## src/rtl/vector_op_loader.sv

```systemverilog
// vector_op_loader: Avalon-MM bridge that streams operand words from system memory
// into the vector_op accelerator, runs it, and writes its result back to memory.
module vector_op_loader #(
  parameter int ADDRESS_WIDTH = 2,
  parameter int OPERANDS      = 4,
  parameter int TIMEOUT       = 1023
) (
  input  logic                     clk,
  input  logic                     rst,
  input  logic [ADDRESS_WIDTH-1:0] slave_address,
  input  logic                     slave_read,
  output logic [31:0]              slave_readdata,
  input  logic                     slave_write,
  input  logic [31:0]              slave_writedata,
  output logic                     slave_waitrequest,
  output logic [31:0]              mem_address,
  output logic                     mem_read,
  output logic                     mem_write,
  output logic [31:0]              mem_writedata,
  input  logic [31:0]              mem_readdata,
  input  logic                     mem_waitrequest,
  output logic [2:0]               acc_address,
  output logic                     acc_read,
  output logic                     acc_write,
  output logic [31:0]              acc_writedata,
  input  logic [31:0]              acc_readdata,
  input  logic                     acc_waitrequest,
  input  logic                     acc_irq,
  output logic                     done_irq
);

  localparam logic [2:0] S_IDLE    = 3'd0;
  localparam logic [2:0] S_FETCH   = 3'd1;
  localparam logic [2:0] S_LOAD    = 3'd2;
  localparam logic [2:0] S_START   = 3'd3;
  localparam logic [2:0] S_WAIT    = 3'd4;
  localparam logic [2:0] S_COLLECT = 3'd5;
  localparam logic [2:0] S_STORE   = 3'd6;
  localparam logic [2:0] S_CLEAR   = 3'd7;

  localparam int              TW        = (TIMEOUT < 1) ? 1 : $clog2(TIMEOUT + 1);
  localparam logic [2:0]      LAST_IDX  = 3'(OPERANDS - 1);
  localparam logic [TW-1:0]   TIMEOUT_V = TW'(TIMEOUT);

  logic [2:0]    state_r, state_nxt_s;
  logic [2:0]    idx_r, idx_nxt_s;
  logic [TW-1:0] timer_r, timer_nxt_s;
  logic [31:0]   data_r, data_nxt_s;
  logic [31:0]   result_r, result_nxt_s;
  logic [31:0]   src_r, dst_r;
  logic          done_r, busy_r, err_r;
  logic          set_busy_s, clr_busy_s, set_done_s, set_err_s;
  logic          csr_ctrl_wr_s, start_s, clr_flags_s;
  logic          mem_read_nxt_s, mem_write_nxt_s, acc_read_nxt_s, acc_write_nxt_s;
  logic [31:0]   mem_address_nxt_s, mem_writedata_nxt_s, acc_writedata_nxt_s;
  logic [2:0]    acc_address_nxt_s;

  assign slave_waitrequest = 1'b0;
  assign done_irq          = done_r;

  assign csr_ctrl_wr_s = slave_write && (slave_address == ADDRESS_WIDTH'(0));
  assign start_s       = csr_ctrl_wr_s && slave_writedata[0] && !busy_r;
  assign clr_flags_s   = csr_ctrl_wr_s && slave_writedata[1];

  // CSR read mux; idle bus reads as all ones
  always_comb begin
    slave_readdata = 32'hFFFF_FFFF;
    if (slave_read) begin
      case (slave_address)
        ADDRESS_WIDTH'(0): slave_readdata = {28'd0, err_r, busy_r, done_r, 1'b0};
        ADDRESS_WIDTH'(1): slave_readdata = src_r;
        ADDRESS_WIDTH'(2): slave_readdata = dst_r;
        ADDRESS_WIDTH'(3): slave_readdata = result_r;
        default:           slave_readdata = 32'd0;
      endcase
    end else begin
      slave_readdata = 32'hFFFF_FFFF;
    end
  end

  // Sequencer next-state logic
  always_comb begin
    state_nxt_s  = state_r;
    idx_nxt_s    = idx_r;
    timer_nxt_s  = timer_r;
    data_nxt_s   = data_r;
    result_nxt_s = result_r;
    set_busy_s   = 1'b0;
    clr_busy_s   = 1'b0;
    set_done_s   = 1'b0;
    set_err_s    = 1'b0;
    case (state_r)
      S_IDLE: begin
        if (start_s) begin
          state_nxt_s = S_FETCH;
          idx_nxt_s   = 3'd0;
          set_busy_s  = 1'b1;
        end else begin
          state_nxt_s = S_IDLE;
        end
      end
      S_FETCH: begin
        if (!mem_waitrequest) begin
          data_nxt_s  = mem_readdata;
          state_nxt_s = S_LOAD;
        end else begin
          state_nxt_s = S_FETCH;
        end
      end
      S_LOAD: begin
        if (!acc_waitrequest) begin
          if (idx_r == LAST_IDX) begin
            state_nxt_s = S_START;
          end else begin
            idx_nxt_s   = idx_r + 3'd1;
            state_nxt_s = S_FETCH;
          end
        end else begin
          state_nxt_s = S_LOAD;
        end
      end
      S_START: begin
        if (!acc_waitrequest) begin
          timer_nxt_s = {TW{1'b0}};
          state_nxt_s = S_WAIT;
        end else begin
          state_nxt_s = S_START;
        end
      end
      S_WAIT: begin
        if (acc_irq) begin
          state_nxt_s = S_COLLECT;
        end else if (timer_r == TIMEOUT_V) begin
          set_err_s   = 1'b1;
          state_nxt_s = S_CLEAR;
        end else begin
          timer_nxt_s = timer_r + TW'(1);
        end
      end
      S_COLLECT: begin
        if (!acc_waitrequest) begin
          result_nxt_s = acc_readdata;
          state_nxt_s  = S_STORE;
        end else begin
          state_nxt_s = S_COLLECT;
        end
      end
      S_STORE: begin
        if (!mem_waitrequest) begin
          state_nxt_s = S_CLEAR;
        end else begin
          state_nxt_s = S_STORE;
        end
      end
      S_CLEAR: begin
        if (!acc_waitrequest) begin
          clr_busy_s  = 1'b1;
          set_done_s  = 1'b1;
          state_nxt_s = S_IDLE;
        end else begin
          state_nxt_s = S_CLEAR;
        end
      end
      default: state_nxt_s = S_IDLE;
    endcase
  end

  // Bus outputs are decoded from the next state so they can be registered
  always_comb begin
    mem_read_nxt_s      = (state_nxt_s == S_FETCH);
    mem_write_nxt_s     = (state_nxt_s == S_STORE);
    acc_read_nxt_s      = (state_nxt_s == S_COLLECT);
    acc_write_nxt_s     = (state_nxt_s == S_LOAD) || (state_nxt_s == S_START) ||
                          (state_nxt_s == S_CLEAR);
    mem_address_nxt_s   = 32'd0;
    mem_writedata_nxt_s = 32'd0;
    acc_address_nxt_s   = 3'd0;
    acc_writedata_nxt_s = 32'd0;
    case (state_nxt_s)
      S_FETCH:   mem_address_nxt_s = src_r + {27'd0, idx_nxt_s, 2'b00};
      S_LOAD: begin
        acc_address_nxt_s   = 3'd2 + idx_nxt_s;
        acc_writedata_nxt_s = data_nxt_s;
      end
      S_START:   acc_writedata_nxt_s = 32'd1;
      S_COLLECT: acc_address_nxt_s   = 3'd1;
      S_STORE: begin
        mem_address_nxt_s   = dst_r;
        mem_writedata_nxt_s = result_nxt_s;
      end
      default: acc_writedata_nxt_s = 32'd0;
    endcase
  end

  // State, datapath, CSRs and registered bus outputs
  always_ff @(posedge clk or posedge rst) begin
    if (rst) begin
      state_r       <= S_IDLE;
      idx_r         <= 3'd0;
      timer_r       <= {TW{1'b0}};
      data_r        <= 32'd0;
      result_r      <= 32'd0;
      src_r         <= 32'd0;
      dst_r         <= 32'd0;
      done_r        <= 1'b0;
      busy_r        <= 1'b0;
      err_r         <= 1'b0;
      mem_read      <= 1'b0;
      mem_write     <= 1'b0;
      acc_read      <= 1'b0;
      acc_write     <= 1'b0;
      mem_address   <= 32'd0;
      mem_writedata <= 32'd0;
      acc_address   <= 3'd0;
      acc_writedata <= 32'd0;
    end else begin
      state_r  <= state_nxt_s;
      idx_r    <= idx_nxt_s;
      timer_r  <= timer_nxt_s;
      data_r   <= data_nxt_s;
      result_r <= result_nxt_s;
      if (slave_write && !busy_r && (slave_address == ADDRESS_WIDTH'(1))) src_r <= slave_writedata;
      if (slave_write && !busy_r && (slave_address == ADDRESS_WIDTH'(2))) dst_r <= slave_writedata;
      // Flag sets take priority over a software clear in the same cycle
      if (set_busy_s) busy_r <= 1'b1;
      else if (clr_busy_s) busy_r <= 1'b0;
      if (set_done_s) done_r <= 1'b1;
      else if (clr_flags_s) done_r <= 1'b0;
      if (set_err_s) err_r <= 1'b1;
      else if (clr_flags_s) err_r <= 1'b0;
      mem_read      <= mem_read_nxt_s;
      mem_write     <= mem_write_nxt_s;
      acc_read      <= acc_read_nxt_s;
      acc_write     <= acc_write_nxt_s;
      mem_address   <= mem_address_nxt_s;
      mem_writedata <= mem_writedata_nxt_s;
      acc_address   <= acc_address_nxt_s;
      acc_writedata <= acc_writedata_nxt_s;
    end
  end

endmodule

```

## config.mk

```make
export PLATFORM = ihp-sg13g2
export DESIGN_NAME = vector_op_loader
export DESIGN_NICKNAME = d
export VERILOG_FILES = /design/src/rtl/vector_op_loader.sv
export SDC_FILE = /design/constraint.sdc
export NUM_CORES = 1
export LEC_CHECK = 0
export BUFFER_PORTS_ARGS = -buffer_cell sg13g2_buf_1
export CAP_MARGIN = 0
export CORE_ASPECT_RATIO = 1.75
export CORE_MARGIN = 25
export CORE_UTILIZATION = 42
export DETAILED_ROUTE_END_ITERATION = 10
export PLACE_DENSITY = 0.65
export SKIP_LAST_GASP = 1
export SYNTH_ARGS = -nofsm -noshare
export SYNTH_HDL_FRONTEND = slang
export SYNTH_SLANG_ARGS = --single-unit
```

## constraint.sdc

```tcl
create_clock -name clk -period 18.4 [get_ports clk]
set_input_delay 5.52 -clock clk [delete_from_list [all_inputs] [get_ports clk]]
set_output_delay 5.52 -clock clk [all_outputs]
set_load 0.02 [all_outputs]
```

==> results.toml, run 1 <==
[power]
power_density_nw_per_um2 = 85.8
leakage_nw = 1590
peakVddDrop_uv = 960

[setup_path]
crit_arrival_ns = 6.92
crit_type = "input pin to primary output"
endpoint_kind = "primary output"
critPathMaxFanout = 8
worstPathRequired_ns = 12.88
start_kind = "input pin"

[floorplanning]
pin_count = 242
die_h_um = 338
initial_core_util_pct = 42.9
die_w_um = 215
core_area_um2 = 46500
nWellTaps = 0
dieArea_um2 = 72600
rows = 75

[layout]
drive_gt1_share_pct = 4.41
synthToLayoutAreaGrowth_pct = 18.3
fin_nets = 1330

[logic_synthesis]
synth.distinct_cells = 39
syn_nets = 1015
yosysWarnings = 1
ys_seq_area_share_pct = 61.4
syn_avg_cell_area_um2 = 21.9
postSynthCellCount = 910
ys_seq_elements = 250
synth_area_um2 = 19900

[timing]
drv_fanout = 0
rsz0062_at_grt = "no"
layout_min_cycle_time_ns = 12.44
setup_tns_ns = 0
max_slew_margin_pct = 73.8
final-hold-violation-count = 0
fmax_mhz = 80.4
hold-worst-slack_ns = 0.298
drv_slew = 0
final.setup_skew_ns = 0.00589
setup_violations = 0
fin_crit_sh_pct = 67.6
worst_pin_slew_ns = 0.656

[global_route]
grt_max_degree = 9
grt_usage_pct = 8.00
gr-total-overflow = 0
grt_pass1_wl_um = 64000
antenna_found_initial = 1
grt_pass1_vias = 8040

[placement]
hpwl_um = 34900
port_buffers = 240
place_congestion = 0.584

[clock_tree]
postCtsSetupBuffers = 0
cts_tree = "built"
ctsHtreeMaxLevel = 3
clock_sinks = 250
clock_latency_ns = 0.26
root_buffer = "buf_16"
clkTransAtPathRegs_ns = 0.02
cts.repair.resized = 0
hold_buffers = 0
cts_buffers = 41
cts_buffer_depth = 3

[hold_path]
hold_path.class = "flop to flop"

[outcome]
outcome = "completed"

[routing]
route.final.wire_length_um = 44100
route.metal3.wl_um = 19300
route.vias.total = 7459
viasPerCell = 6.09
drt_first_pass_iters = 4
drtIter0Drc = 449
wire_per_inst_um = 36.0
drt-metal2-wl_um = 24100
drc_errors = 0
dr_wl_metal4_um = 789
postRouteAntennaNets = 0

[job]
maxCapViolCount = 0
-- Yosys cell counts --
master | number | area (µm²)
dfrbpq_1 | 250 | 12200
mux2_1 | 149 | 2700
nand2_1 | 91 | 660
and2_1 | 75 | 680
o21ai_1 | 63 | 572
buf_1 | 40 | 290
a22oi_1 | 31 | 336
nand3_1 | 24 | 218
xor2_1 | 23 | 334
nor2_1 | 21 | 152
inv_1 | 19 | 103
nand4_1 | 15 | 163
a21oi_1 | 12 | 109
xnor2_1 | 11 | 160
buf_2 | 10 | 90.7
buf_4 | 10 | 145
buf_8 | 9 | 212
nor2b_1 | 8 | 72.6
and4_1 | 6 | 87.1
nand2b_1 | 6 | 54.4
a21o_1 | 5 | 63.5
nand3b_1 | 5 | 63.5
and3_1 | 3 | 38.1
mux4_1 | 3 | 114
and3_2 | 2 | 25.4
nor2_2 | 2 | 21.8
nor3_1 | 2 | 18.1
nor4_2 | 2 | 43.5
or3_1 | 2 | 25.4
or4_1 | 2 | 29.0
a21oi_2 | 1 | 14.5
and2_2 | 1 | 10.9
and4_2 | 1 | 16.3
nand2b_2 | 1 | 14.5
nor2b_2 | 1 | 12.7
nor3_2 | 1 | 16.3
nor4_1 | 1 | 10.9
or2_1 | 1 | 9.07
tielo | 1 | 7.26
-- placed cells by master (no fill, tap or decap), types with 19 or more instances in the layout --
master      n
mux2_1    149
xor2_1     23
dfrbpq_1  250
nor2_1     21
inv_1      19
o21ai_1    63
buf_16     42
nand3_1    24
a22oi_1    31
buf_1     341
nand2_1    91
and2_1     75
-- layout make-up --
cell class,instances,area (µm²)
Antenna cell,1,5.44
Clock buffer,42,1910
Fill cell,2574,22900
Inverter,19,103
Multi-Input combinational cell,571,6850
Sequential cell,250,12200
Tie cell,1,7.26
Timing Repair Buffer,341,2470
-- metrics by stage --
step | util (%) | power [mW] | cells | setup WS, ns | cell area, µm²
global placement | 46.6 | 1.54 | 1182 | 5.96 | 21700
global route | 50.7 | 2.11 | 1225 | 5.83 | 23600
floorplan | - | 1.43 | 910 | 6.51 | 19900
detailed placement | 46.6 | 1.54 | 1182 | 5.93 | 21700
finish | 50.7 | 2.03 | 1225 | 5.96 | 23600
CTS | 50.7 | 2.04 | 1224 | 5.93 | 23600
-- worst max-delay path, stage by stage --
cell,delay (ns)
buf_1,0.26
nor2b_1,0.27
buf_1,0.26
buf_1,0.26
a22oi_1,0.13
nand2_1,0.06
buf_1,0.16
-- where the power goes --
group          switching [mW]  total [mW]  internal, mW
Clock                   0.161       0.494         0.332
Sequential             0.0824        1.10          1.02
Combinational           0.234       0.427         0.192
-- flip-flops by register name, indices dropped and copies added, names as in the netlist, 10 cells and up --
| register | cells |
|---|---|
| acc_writedata | 32 |
| data_r | 32 |
| dst_r | 32 |
| mem_address | 32 |
| mem_writedata | 32 |
| result_r | 32 |
| src_r | 32 |
| timer_r | 10 |
-- cell families after synthesis --
family | after synthesis | synth area share [%]
and+or+nand+nor | 273 | 12.3
xor gates and xnor gates | 34 | 2.47
DFF | 250 | 61.4
muxes | 152 | 14.1
buffers and inverters | 88 | 4.22
AOI/OAI and AO/OA | 112 | 5.49
other | 1 | 0.0364
-- routing by layer --
layer	global-route usage [%]	vias to the layer above	part of all wire (%)
Metal4	0	0	1.8
Metal2	20.7	3419	54
Metal5	0	-	0
Metal3	12.2	81	44
Metal1	-	3959	-
-- final timing paths --
| path | slack [ns] | from | endpoint | cells after the start |
|---|---|---|---|---|
| worst max-delay path | 5.96 | slave_address[1] | slave_readdata[12] | 7 |
| worst min-delay path | 0.30 | dst_r[27] | mem_address[27] | 2 |
| worst max register to register | 15.81 | timer_r[0] | mem_writedata[20] | 10 |
| worst min register to register | 0.30 | dst_r[27] | mem_address[27] | 2 |
| max in group asynchronous | 11.60 | rst | src_r[15] | 7 |
| min in group asynchronous | 5.57 | rst | mem_writedata[2] | 2 |
Note: power is estimated with default switching activity, not from simulation.
==> run 2: changes to the inputs <==
--- a/config.mk
+++ b/config.mk
@@ -11,7 +11,7 @@
 export CORE_MARGIN = 25
 export CORE_UTILIZATION = 42
 export DETAILED_ROUTE_END_ITERATION = 10
-export PLACE_DENSITY = 0.65
+export PLACE_DENSITY = 0.68
 export SKIP_LAST_GASP = 1
 export SYNTH_ARGS = -nofsm -noshare
 export SYNTH_HDL_FRONTEND = slang
==> constraint.sdc (replaced) <==
create_clock -name clk -period 10.73 [get_ports clk]
set_input_delay 3.219 -clock clk [delete_from_list [all_inputs] [get_ports clk]]
set_output_delay 3.219 -clock clk [all_outputs]
set_load 0.02 [all_outputs]
==> run 2 against run 1 <==
  * Utilization barely moved
  * Clock-buffer cell count unchanged
  * Via count rose by 1.4%
  * Non-clock buffer count rose by 2
  * Sequential power grew 72%
  * Design area hardly changed
  * Total power grew 71%
  * Global-route usage shrank 0.14 points
  * Clock power increased by 71%
  * Die area stayed put
  * Hold slack got worse by 0.0075 ns
  * Largest power group unchanged
==> results.toml, run 2 (same netlist as run 1, synthesis figures left out) <==
[timing]
rsz0062_at_grt = "no"
fin_ws_ns = 2.89
layout_min_cycle_time_ns = 7.84
drv_fanout = 0
setup_tns_ns = 0
final-hold-violation-count = 0
final.setup_skew_ns = 0.00585
worst_pin_slew_ns = 0.385
drv_slew = 0
fin_crit_sh_pct = 73.1
max_slew_margin_pct = 84.6
fmax_mhz = 127
setup_violations = 0

[placement]
dp_slack_ns = 2.84
dpl.cell_count = 1184
place_congestion = 0.561
port_buffers = 240
hpwl_um = 34500

[routing]
wire_per_inst_um = 35.3
drtIter0Drc = 341
drt_first_pass_iters = 4
route.vias.total = 7565
viasPerCell = 6.17
postRouteAntennaNets = 0
route.final.wire_length_um = 43300
drc_errors = 0

[setup_path]
crit_arrival_ns = 4.62
crit_type = "input pin to primary output"
critPathMaxFanout = 8
worstPathRequired_ns = 7.51
cp_cell_sequence = "buf_1 > buf_1 > buf_1 > buf_1 > mux2_1 > a22oi_1 > nand2_1 > buf_1"
worst-r2r-setup-slack_ns = 8.30
cpMaxStageDelayCell = "buf_1"
cpPeakStageDelay_ns = 0.30
start_kind = "input pin"
endpoint_kind = "primary output"
cp_top_family = "buffers and inverters"
crit_top_cell = "buf_1"
crit_buf_inv = 5

[layout]
fin_cells = 1226
diodes = 0
layout_commonest_cell = "buf_1"
synthToLayoutAreaGrowth_pct = 18.3
fin_nets = 1332
most-common-layout-cells = "343 x buf_1, 250 x dfrbpq_1, 149 x mux2_1"
drive_gt1_share_pct = 4.40

[power]
peakVddDrop_uv = 2620
power_density_nw_per_um2 = 147
p_total_mw = 3.47
leakage_nw = 1580

[floorplanning]
initial_core_util_pct = 42.9
die_w_um = 215
dieArea_um2 = 72600
core_area_um2 = 46500
rows = 75
nWellTaps = 0
pin_count = 242
die_h_um = 338

[clock_tree]
clock_latency_ns = 0.26
clock_sinks = 250
ctsHtreeMaxLevel = 3
clkTransAtPathRegs_ns = 0.02
cts_buffers = 41
cts_tree = "built"
hold_buffers = 0
postCtsSetupBuffers = 0
root_buffer = "buf_16"
cts.repair.resized = 0
cts_buffer_depth = 3

[outcome]
outcome = "completed"

[global_route]
grt_pass1_wl_um = 63200
grt_usage_pct = 7.86
gr-total-overflow = 0
antenna_found_initial = 0
grt_max_degree = 9
grt_pass1_vias = 8095

[job]
maxCapViolCount = 0

[hold_path]
hold_path.class = "flop to flop"
-- run 2: metrics by stage --
| step | util [%] | cell area, µm² | hold WS, ns |
|---|---|---|---|
| 3_3_place_gp | 46.6 | 21700 | 0.286 |
| 2_1_floorplan | - | 19900 | 0.272 |
| 6_report | 50.7 | 23600 | 0.290 |
| 5_1_grt | 50.7 | 23600 | 0.305 |
| 4_1_cts | 50.7 | 23600 | 0.266 |
| 3_5_place_dp | 46.6 | 21700 | 0.290 |
-- run 2: final timing paths --
path	start	to	cells after the start
max in group asynchronous	rst	src_r[17]	9
worst max register to register	timer_r[0]	mem_address[13]	10
worst max-delay path	slave_address[1]	slave_readdata[16]	8
worst min register to register	dst_r[0]	mem_address[0]	2
worst min-delay path	dst_r[0]	mem_address[0]	2
min in group asynchronous	rst	result_r[0]	2
-- run 2: area by class of cell --
cell class	instances	area, µm²
Timing Repair Buffer	343	2490
Multi-Input combinational cell	571	6850
Inverter	19	103
Sequential cell	250	12200
Tie cell	1	7.26
Fill cell	2586	22900
Clock buffer	42	1910
-- run 2: where the power goes --
group | internal [mW] | switching (mW)
Combinational | 0.332 | 0.399
Clock | 0.569 | 0.273
Sequential | 1.75 | 0.139
-- run 2: layer usage --
layer   GRT usage [%]  vias up  routed length [µm]
Metal1              -     3954                   -
Metal2           19.9     3513               23500
Metal3           12.2       98               19000
Metal4          0.163        0                 756
Metal5              0        -                   0
-- run 2: worst min-delay path: stages (launching register included) --
cell	delay [ns]
dfrbpq_1	0.18
nand2_1	0.04
o21ai_1	0.04
==> run 3: changes to the inputs <==
--- a/config.mk
+++ b/config.mk
@@ -5,6 +5,7 @@
 export SDC_FILE = /design/constraint.sdc
 export NUM_CORES = 1
 export LEC_CHECK = 0
+export ABC_AREA = 1
 export BUFFER_PORTS_ARGS = -buffer_cell sg13g2_buf_1
 export CAP_MARGIN = 0
 export CORE_ASPECT_RATIO = 1.75
==> constraint.sdc (replaced) <==
create_clock -name clk -period 6.5 [get_ports clk]
set_input_delay 1.95 -clock clk [delete_from_list [all_inputs] [get_ports clk]]
set_output_delay 1.95 -clock clk [all_outputs]
set_load 0.02 [all_outputs]
==> run 3 against run 2 <==
  * Sequential share of layout area up 0.40 points
  * Via count up 14%
  * Hold slack worse by 0.00051 ns
  * Global-route usage is 0.28 points higher
  * Area after synthesis down 2.5%
  * Cell count up 21%
  * Register-to-register slack lost 5.2 ns
  * Routed wire length is 2.4% higher
  * Critical path depth did not move
  * Non-clock buffer count up 8
  * Largest cell class unchanged
==> results.toml, run 3 <==
[logic_synthesis]
synth_compound_area_share_pct = 12.7
synth_comb_area_leader = "simple AND/OR/NAND/NOR gates"
syn_avg_cell_area_um2 = 17.0
synth_most_common_cell = "dfrbpq_1"
synth.distinct_cells = 29
synthMuxAreaShare_pct = 0
synth_top_area_share_pct = 63.0
synth.top_cells.by_area = "dfrbpq_1 63%, o21ai_1 7.7%, nand2_1 5.9%"
synth_xor_area_share_pct = 0.373
synth_top_area_cell = "dfrbpq_1"
ys_seq_elements = 250
syn_nets = 1251
synth_common_cells = "250 x dfrbpq_1, 165 x inv_1, 165 x o21ai_1"
synth_area_um2 = 19500
yosysWarnings = 1
synth-simple-area-share_pct = 16.7
synth_ff_type = "dfrbpq_1"
ys_seq_area_share_pct = 63.0
postSynthCellCount = 1146

[setup_path]
start_kind = "input pin"
worstPathRequired_ns = 4.55
worst-r2r-setup-slack_ns = 3.14
crit_type = "input pin to primary output"
rr_endpoint = "mem_address[28]"
timing.rr.start = "state_r[0]"
worstRegToRegCells = 20
critPathMaxFanout = 8
crit_arrival_ns = 3.21
endpoint_kind = "primary output"

[power]
p_total_mw = 5.53
clock_power_share_pct = 25.0
leakage_nw = 1500
seqPwrFrac_pct = 55.1
power_density_nw_per_um2 = 236
p_sw_share_pct = 24.7
power.switching_mw = 1.37
p_comb_share_pct = 19.9
intPower_mw = 4.16
peakVddDrop_uv = 2340

[clock_tree]
cts_buffers = 41
clkTransAtPathRegs_ns = 0.02
cts_buffer_depth = 3
root_buffer = "buf_16"
postCtsSetupBuffers = 0
cts.repair.resized = 0
clock_sinks = 250
hold_buffers = 0
ctsHtreeMaxLevel = 3
cts_tree = "built"
clock_latency_ns = 0.26

[floorplanning]
pin_count = 242
die_h_um = 335
nWellTaps = 0
initial_core_util_pct = 42.9
rows = 74
dieArea_um2 = 71200
die_w_um = 213
core_area_um2 = 45400

[routing]
wire_per_inst_um = 30.0
route.metal3.wl_um = 19000
route.vias.total = 8626
drt_first_pass_iters = 5
drt-metal2-wl_um = 23700
route.final.wire_length_um = 44300
drtIter0Drc = 536
postRouteAntennaNets = 0
viasPerCell = 5.84
dr_wl_metal4_um = 1680
drc_errors = 0

[global_route]
gr-total-overflow = 0
grt_usage_pct = 8.14
antenna_found_initial = 0
grt_pass1_vias = 8546
grt_max_degree = 9
grt_pass1_wl_um = 64600

[layout]
design_area_um2 = 23400
synthToLayoutAreaGrowth_pct = 20.4
diodes = 0
most-common-layout-cells = "350 x buf_1, 250 x dfrbpq_1, 165 x inv_1, 165 x o21ai_1, 157 x nand2_1"
layout_commonest_cell = "buf_1"
drive_gt1_share_pct = 3.99
fin_cells = 1478
fin_nets = 1584
fin_util_pct = 51.6

[hold_path]
hold_path.class = "flop to flop"
min_path_cells = 2
hold_start = "timer_r[6]"
hold_end = "timer_r[6]"

[timing]
worst_pin_slew_ns = 0.549
layout_min_cycle_time_ns = 5.16
setup_tns_ns = 0
max_slew_margin_pct = 78.1
setup_violations = 0
fmax_mhz = 194
drv_slew = 0
drv_fanout = 0
fin_crit_sh_pct = 79.3
rsz0062_at_grt = "no"
hold-worst-slack_ns = 0.290
fin_ws_ns = 1.34
final.setup_skew_ns = 0.00552
final-hold-violation-count = 0

[placement]
dp_slack_ns = 1.35
port_buffers = 240
dpl_cell_area_um2 = 21500
place_congestion = 0.554
hpwl_um = 35800
dpl.cell_count = 1436

[job]
maxCapViolCount = 0

[outcome]
outcome = "completed"
-- run 3: power groups by stage --
stage | logic, mW | registers [mW] | clock network (mW)
3_5_place_dp | 1.12 | 3.07 | 0
4_1_cts | 1.13 | 3.05 | 1.40
5_1_grt | 1.25 | 3.09 | 1.46
3_3_place_gp | 1.09 | 3.06 | 0
6_report | 1.10 | 3.05 | 1.39
2_1_floorplan | 0.623 | 3.15 | 0
-- run 3: routing by layer --
layer	GRT usage, %	share of wire, %	vias up
Metal5	0	0	-
Metal4	0.281	3.8	0
Metal3	12.2	43	201
Metal2	21.0	53	3896
Metal1	-	-	4529
-- run 3: worst max path at each step --
stage | startpoint | endpoint | slack [ns] | depth (start not counted)
global placement | slave_address[1] | slave_readdata[15] | 1.40 | 8
finish | slave_address[1] | slave_readdata[13] | 1.34 | 8
global route | slave_address[1] | slave_readdata[17] | 1.21 | 8
CTS | slave_address[1] | slave_readdata[13] | 1.35 | 8
detailed placement | slave_address[1] | slave_readdata[13] | 1.35 | 8
floorplan | rst | acc_address[0] | 0.12 | 1
-- run 3: cell families after synthesis --
logic type	after synthesis
XOR/XNOR	5
flip-flops	250
buffers and inverters	228
AO/OA/AOI/OAI	260
other	1
AND/OR/NAND/NOR	402
-- run 3: worst max-delay path: stages --
cell     delay [ns]
buf_1          0.09
nor2b_1        0.27
buf_1          0.24
buf_2          0.17
buf_1          0.20
a21oi_1        0.11
nand2_1        0.05
buf_1          0.13
-- run 3: layout make-up --
type                    count  area [µm²]
clock buffers              42        1910
repair buffers            351        2550
tie cells                   1        7.26
inverters                 167         916
fillers                  2582       22000
flip-flops and latches    250       12200
multi-input cells         667        5800
